File: config.mk
export PLATFORM = ihp-sg13g2
export DESIGN_NAME = layer_mac_sequencer
export DESIGN_NICKNAME = d
export VERILOG_FILES = /design/src/rtl/layer_seq_pkg.sv /design/src/rtl/act_quant.sv /design/src/rtl/layer_mac_sequencer.sv
export SDC_FILE = /design/constraint.sdc
export NUM_CORES = 1
export LEC_CHECK = 0
export BUFFER_PORTS_ARGS = -buffer_cell sg13g2_buf_2
export CORE_MARGIN = 22
export CORE_UTILIZATION = 63
export CTS_CLUSTER_SIZE = 5
export DETAILED_ROUTE_END_ITERATION = 6
export GPL_TIMING_DRIVEN = 0
export PLACE_DENSITY = 0.81
export SLEW_MARGIN = 25
export SYNTH_ARGS = -nofsm -noshare
export SYNTH_HDL_FRONTEND = slang
export SYNTH_SLANG_ARGS = --single-unit
File: constraint.sdc
create_clock -name clk -period 4.6 [get_ports clk]
set_input_delay 0.92 -clock clk [delete_from_list [all_inputs] [get_ports clk]]
set_output_delay 0.92 -clock clk [all_outputs]
set_load 0.05 [all_outputs]
File: src/rtl/layer_seq_pkg.sv
// Shared types and constants for the dense-layer MAC sequencer.
//   state_e   : sequencer FSM states
//   *_W       : datapath widths (product, accumulator, activation)
//   quant consts: saturation value, fraction shift, overflow bit window
//   bw_min1   : clog2 clamped to a minimum of 1 bit
//   sext_prod : sign-extend a 16-bit product/bias into the accumulator width
package layer_seq_pkg;

  typedef enum logic [2:0] {LOAD, MAC, DRAIN, QUANT, OUT} state_e;

  localparam int PROD_W  = 16;
  localparam int ACC_W   = 23;
  localparam int ACT_W   = 8;

  localparam int SAT_VAL = 127;
  localparam int FRAC_SH = 6;
  localparam int OVF_HI  = 21;
  localparam int OVF_LO  = 13;

  function automatic int bw_min1(input int v);
    return (v < 2) ? 1 : $clog2(v);
  endfunction

  function automatic logic signed [ACC_W-1:0] sext_prod(input logic signed [PROD_W-1:0] v);
    return {{(ACC_W-PROD_W){v[PROD_W-1]}}, v};
  endfunction

endpackage

File: src/rtl/act_quant.sv
// Combinational activation quantizer: 23-bit signed accumulator -> 0..127.
//   acc_i : signed accumulator value
//   q_o   : quantized activation
//   sat_o : high when the result was forced to 127 (overflow or rounding carry)
module act_quant
  import layer_seq_pkg::*;
(
  input  logic signed [ACC_W-1:0] acc_i,
  output logic        [ACT_W-1:0] q_o,
  output logic                    sat_o
);

  logic [ACT_W-1:0] rnd;
  logic             unused_lsbs;

  // Below the rounding bit the fraction has no effect on the result.
  assign unused_lsbs = ^acc_i[FRAC_SH-2:0];

  // Bit OVF_LO is known zero on the path that uses rnd, so rnd tops out at 128.
  assign rnd = acc_i[OVF_LO:FRAC_SH] + ACT_W'(acc_i[FRAC_SH-1]);

  always_comb begin
    q_o   = '0;
    sat_o = 1'b0;
    if (acc_i[ACC_W-1]) begin
      q_o = '0;
    end else if (acc_i[OVF_HI:OVF_LO] != '0) begin
      q_o   = ACT_W'(SAT_VAL);
      sat_o = 1'b1;
    end else if (rnd[ACT_W-1]) begin
      q_o   = ACT_W'(SAT_VAL);
      sat_o = 1'b1;
    end else begin
      q_o = rnd;
    end
  end

endmodule

File: src/rtl/layer_mac_sequencer.sv
// Time-multiplexed dense-layer evaluator using one shared 8x8 signed MAC.
// Loads NUM_IN activation bytes, then for each of NUM_OUT neurons reads weights
// and a bias from an external synchronous ROM (1-cycle latency), accumulates,
// quantizes and streams the 8-bit result out.
// Ports:
//   clk, reset            : clock, synchronous active-high reset
//   in_valid/in_ready/in_data    : activation input stream (ready only in LOAD)
//   w_addr/w_data         : weight ROM, w_addr = n*NUM_IN + c, data next cycle
//   b_addr/b_data         : bias ROM, b_addr = n, data next cycle
//   out_valid/out_ready/out_data/out_idx : result stream with neuron index
//   busy                  : high outside LOAD
//   done                  : one-cycle pulse after the last neuron is accepted
//   sat_cnt               : saturation counter, present only with LAYER_SEQ_SAT_CNT_EN
// Handshake: a transfer happens on a rising edge where valid and ready are both
// high; the source holds valid and data stable until that edge.
// Optional feature macro: LAYER_SEQ_SAT_CNT_EN.
module layer_mac_sequencer
  import layer_seq_pkg::*;
#(
  parameter int NUM_IN  = 30,
  parameter int NUM_OUT = 16,
  parameter int WA_W    = bw_min1(NUM_IN * NUM_OUT),
  parameter int BA_W    = bw_min1(NUM_OUT)
) (
  input  logic                     clk,
  input  logic                     reset,
  input  logic                     in_valid,
  output logic                     in_ready,
  input  logic signed [ACT_W-1:0]  in_data,
  output logic        [WA_W-1:0]   w_addr,
  input  logic signed [ACT_W-1:0]  w_data,
  output logic        [BA_W-1:0]   b_addr,
  input  logic signed [PROD_W-1:0] b_data,
  output logic                     out_valid,
  input  logic                     out_ready,
  output logic        [ACT_W-1:0]  out_data,
  output logic        [BA_W-1:0]   out_idx,
  output logic                     busy,
  output logic                     done
`ifdef LAYER_SEQ_SAT_CNT_EN
  ,
  output logic        [15:0]       sat_cnt
`endif
);

  localparam int CI_W = bw_min1(NUM_IN);
  localparam logic [CI_W-1:0] LAST_C = CI_W'(NUM_IN - 1);
  localparam logic [BA_W-1:0] LAST_N = BA_W'(NUM_OUT - 1);

  state_e                   state_q, state_d;
  logic [CI_W-1:0]          k_q, k_d, c_q, c_d;
  logic [BA_W-1:0]          n_q, n_d;
  logic [WA_W-1:0]          wa_q, wa_d;
  // Data-phase flags: the ROM word addressed last cycle is on w_data/b_data now.
  logic                     dv_q, dv_d, first_q, first_d;
  logic signed [ACT_W-1:0]  a_q, a_d;
  logic signed [ACC_W-1:0]  acc_q, acc_d;
  logic [ACT_W-1:0]         od_q, od_d;
  logic [BA_W-1:0]          oi_q, oi_d;
  logic                     ov_q, ov_d, done_q, done_d;
  logic signed [ACT_W-1:0]  buf_q [NUM_IN];
  logic signed [PROD_W-1:0] prod;
  logic [ACT_W-1:0]         q_val;
  logic                     q_sat;

  assign prod = a_q * w_data;

  act_quant u_quant (
    .acc_i (acc_q),
    .q_o   (q_val),
    .sat_o (q_sat)
  );

  always_comb begin
    state_d = state_q;
    k_d     = k_q;
    c_d     = c_q;
    n_d     = n_q;
    wa_d    = wa_q;
    dv_d    = 1'b0;
    first_d = 1'b0;
    a_d     = a_q;
    acc_d   = acc_q;
    od_d    = od_q;
    oi_d    = oi_q;
    ov_d    = ov_q;
    done_d  = 1'b0;

    // The first product of a neuron starts from the bias instead of the old sum.
    if (dv_q) begin
      acc_d = (first_q ? sext_prod(b_data) : acc_q) + sext_prod(prod);
    end

    case (state_q)
      LOAD: begin
        if (in_valid) begin
          if (k_q == LAST_C) begin
            state_d = MAC;
            k_d     = '0;
            c_d     = '0;
            n_d     = '0;
            wa_d    = '0;
          end else begin
            k_d = k_q + CI_W'(1);
          end
        end
      end
      MAC: begin
        dv_d    = 1'b1;
        first_d = (c_q == '0);
        a_d     = buf_q[c_q];
        // Running address: after a neuron it already points at the next one.
        wa_d    = wa_q + WA_W'(1);
        if (c_q == LAST_C) begin
          state_d = DRAIN;
        end else begin
          c_d = c_q + CI_W'(1);
        end
      end
      DRAIN: begin
        state_d = QUANT;
      end
      QUANT: begin
        od_d    = q_val;
        oi_d    = n_q;
        ov_d    = 1'b1;
        state_d = OUT;
      end
      OUT: begin
        if (out_ready) begin
          ov_d = 1'b0;
          c_d  = '0;
          if (n_q == LAST_N) begin
            done_d  = 1'b1;
            k_d     = '0;
            state_d = LOAD;
          end else begin
            n_d     = n_q + BA_W'(1);
            state_d = MAC;
          end
        end
      end
      default: state_d = LOAD;
    endcase
  end

  always_ff @(posedge clk) begin
    if (reset) begin
      state_q <= LOAD;
      k_q     <= '0;
      c_q     <= '0;
      n_q     <= '0;
      wa_q    <= '0;
      dv_q    <= 1'b0;
      first_q <= 1'b0;
      a_q     <= '0;
      acc_q   <= '0;
      od_q    <= '0;
      oi_q    <= '0;
      ov_q    <= 1'b0;
      done_q  <= 1'b0;
    end else begin
      state_q <= state_d;
      k_q     <= k_d;
      c_q     <= c_d;
      n_q     <= n_d;
      wa_q    <= wa_d;
      dv_q    <= dv_d;
      first_q <= first_d;
      a_q     <= a_d;
      acc_q   <= acc_d;
      od_q    <= od_d;
      oi_q    <= oi_d;
      ov_q    <= ov_d;
      done_q  <= done_d;
    end
  end

  // Activation buffer has no reset; a new vector always overwrites every entry.
  always_ff @(posedge clk) begin
    if (!reset && state_q == LOAD && in_valid) begin
      buf_q[k_q] <= in_data;
    end
  end

  assign in_ready  = (state_q == LOAD);
  assign busy      = (state_q != LOAD);
  assign w_addr    = wa_q;
  assign b_addr    = n_q;
  assign out_valid = ov_q;
  assign out_data  = od_q;
  assign out_idx   = oi_q;
  assign done      = done_q;

`ifdef LAYER_SEQ_SAT_CNT_EN
  logic [15:0] sat_q, sat_d;

  always_comb begin
    sat_d = sat_q;
    if (state_q == QUANT && q_sat && sat_q != 16'hFFFF) begin
      sat_d = sat_q + 16'd1;
    end
  end

  always_ff @(posedge clk) begin
    if (reset) begin
      sat_q <= '0;
    end else begin
      sat_q <= sat_d;
    end
  end

  assign sat_cnt = sat_q;
`else
  logic unused_sat;
  assign unused_sat = q_sat;
`endif

endmodule

==> results.sh <==
export IMPL_yosys_warnings=1
export IMPL_final_cell_mix="dfrbpq_1, tiehi, buf_1"
export IMPL_clock_sinks=312
export IMPL_cp_max_fo=8
export IMPL_hp_class="reg -> reg"
export IMPL_setup_worst_path_end_class="flip-flop"
export IMPL_antenna_left=0
export IMPL_finalCritPeriodShare_pct=92.4
export IMPL_drive_gt1_share_pct=8.18
export IMPL_dieArea_um2=83300
export IMPL_grt_max_degree=17
export IMPL_synth_area_per_cell_um2=17.4
export IMPL_failed_checks="max-fanout violations"
export IMPL_numCtsBuffers=80
export IMPL_fin_setup_tns_ns=0
export IMPL_status="finished with violations"
export IMPL_grt_first_pass_wirelength_mm=131
export IMPL_place_port_buffers=49
export IMPL_skew_ns=0.0245
export IMPL_first_pass_iters=5
export IMPL_crit_type="in -> reg"
export IMPL_slew_viol_final=0
export IMPL_vias_per_cell=6.62
export IMPL_rsz0062_at_grt="no"
export IMPL_critical_path_top_delay_family="simple AND/OR/NAND/NOR gates"
export IMPL_h_tree_depth=4
export IMPL_grt_pass1_vias=17300
export IMPL_worstRegToRegCells=24
export IMPL_min_path_cells=2
export IMPL_area_growth_pct=18.9
export IMPL_synth_flop_cell="dfrbpq_1"
export IMPL_fp_dieH_um=289
export IMPL_dp_slack_ns=0.00346
export IMPL_vdd_drop_max_mv=3.24
export IMPL_n_antenna_cell=0
export IMPL_startpoint_type="primary input"
export IMPL_nWellTaps=0
export IMPL_wl_per_cell_um=32.5
export IMPL_p_leak_nw=1240
export IMPL_gp_congestion=0.486
export IMPL_seq_area_um2=15300
export IMPL_vias=18000
export IMPL_crit_path_frequent_cell="buf_1"
export IMPL_syn_inst=2169
export IMPL_antenna_found_initial=0
export IMPL_cp_slowest_cell="nor3_2"
export IMPL_ys_ff_latch=312
export IMPL_cts_path_max_buffers=3
export IMPL_critPathBufInv=8
export IMPL_core_area_um2=59100
export IMPL_netlist_area_um2=37700
export IMPL_grtUsageTotal_pct=13.6
export IMPL_cts_setup_buffers=0
export IMPL_synth_cell_types=40
export IMPL_maxCapViolCount=0
export IMPL_slowest_delay_ns=0.25
export IMPL_hold_viol=0
export IMPL_worstPathArrival_ns=4.52
export IMPL_setup_slack_ns=0.352
export IMPL_period_minus_slack_ns=4.25
export IMPL_insertion_delay_ns=0.40
export IMPL_cp_depth=26
export IMPL_routed_wl_mm=88.1
export IMPL_fin_nets=2751
export IMPL_nFillCells=2349
export IMPL_worstPathRequired_ns=4.87
export IMPL_num_rows=64
export IMPL_ios=65
export IMPL_synth_mux_area_share_pct=20.3
export IMPL_multi_input_area_um2=19600
export IMPL_hpwl_mm=65.5
export IMPL_drv_fanout=1
export IMPL_synth_simple_area_share_pct=15.3
export IMPL_die_x_um=289
export IMPL_powerDensity_nw_per_um2=196
export IMPL_postCtsHoldBufs=0
export IMPL_drc_errors=0
export IMPL_root_buffer="buf_8"
export IMPL_setup_viol=0
export IMPL_synth_comb_area_leader="multiplexers"
export IMPL_clkTransAtPathRegs_ns=0.02
export IMPL_cts_resized=0
export IMPL_yosysSeqAreaShare_pct=40.6
export IMPL_gr_total_overflow=0
export IMPL_synthXorXnorAreaFrac_pct=7.05
export IMPL_start_util_pct=63.8
export IMPL_max_slew_margin_pct=79.0
export IMPL_worst_pin_slew_ns=0.527
export IMPL_first_iter_violations=1498
export IMPL_cts_tree="built"
export IMPL_max_clock_freq_mhz=235
export IMPL_synth_compound_area_share_pct=9.26
[layer usage]
layer	GRT usage, %	routed length (µm)	vias to the layer above
Metal1	-	-	8618
Metal2	36.1	46900	8495
Metal3	18.4	33600	849
Metal4	1.95	7630	2
Metal5	0	6	-
[worst paths after layout]
kind | start | slack (ns) | end
hold / removal | out_data[5]$_SDFFE_PP0P_ | 0.30 | out_data[5]$_SDFFE_PP0P_
setup / recovery | w_data[3] | 0.35 | acc_q[19]$_SDFFE_PP0P_
hold reg to reg | out_data[5]$_SDFFE_PP0P_ | 0.30 | out_data[5]$_SDFFE_PP0P_
setup reg to reg | first_q$_SDFF_PP0_ | 0.68 | acc_q[19]$_SDFFE_PP0P_
[sequential cells by signal, indices dropped and copies added, names as in the netlist, 5 cells and up]
name,count
a_q,8
acc_q,23
buf_q,240
c_q,5
k_q,5
out_data,7
w_addr,9
[per-stage QoR]
step / area (µm²) / utilization [%] / std cells / hold WS (ns) / total power, W
2_1_floorplan: 39900 / - / 2480 / 0.278 / 0.00487
3_3_place_gp: 40400 / 68.3 / 2529 / 0.287 / 0.00508
3_5_place_dp: 41100 / 69.6 / 2633 / 0.290 / 0.00515
4_1_cts: 44800 / 75.8 / 2715 / 0.299 / 0.00874
5_1_grt: 44800 / 75.8 / 2715 / 0.320 / 0.00899
6_report: 44800 / 75.8 / 2715 / 0.297 / 0.00878
[cells in the mapped netlist, types with 2 or more instances]
library cell	number	area (µm²)
a22oi_1	27	293
buf_2	40	363
nor3_2	2	32.7
o21ai_1	115	1040
nor4_1	9	98.0
buf_4	19	276
nor2_1	146	1060
or3_1	9	114
buf_16	5	227
nand2b_1	38	345
xor2_1	50	726
inv_1	38	207
mux4_1	72	2740
a21oi_2	4	58.1
or4_1	2	29.0
nand3b_1	19	241
nand2_2	5	54.4
and4_1	6	87.1
and2_1	53	481
or2_1	22	200
and3_1	12	152
nand2_1	182	1320
dfrbpq_1	312	15300
a21o_1	36	457
a21oi_1	134	1220
nand3_1	59	535
a221oi_1	28	406
nor3_1	56	508
buf_8	12	283
nor2b_1	27	245
mux2_1	270	4900
buf_1	199	1440
nand4_1	22	240
xnor2_1	133	1930
[tightest hold or removal path, stage by stage (launching register included)]
cell	delay (ns)
dfrbpq_1	0.17
nand2_1	0.04
a21oi_1	0.05
[kinds of logic (layout without fill, tap and decap cells)]
family	count (synthesis)	after routing
mux	343	343
flops	312	312
buf+inv	313	548
compound gates	345	345
xor+xnor	183	183
simple gates	671	671
other cells	2	313
[final cells by class]
class                           instances  area share (%)
Timing Repair Buffer                  153            2.68
Sequential cell                       312            34.1
Buffer                                275            5.79
Tie cell                              313            5.07
Clock buffer                           82            8.20
Multi-Input combinational cell       1542            43.7
Inverter                               38           0.462
[report_power, final]
part,switching (W),internal (W)
combinational,0.000700,0.000564
clock,0.00106,0.00255
sequential,0.0000505,0.00386
Power figures use the tool's default switching activity.
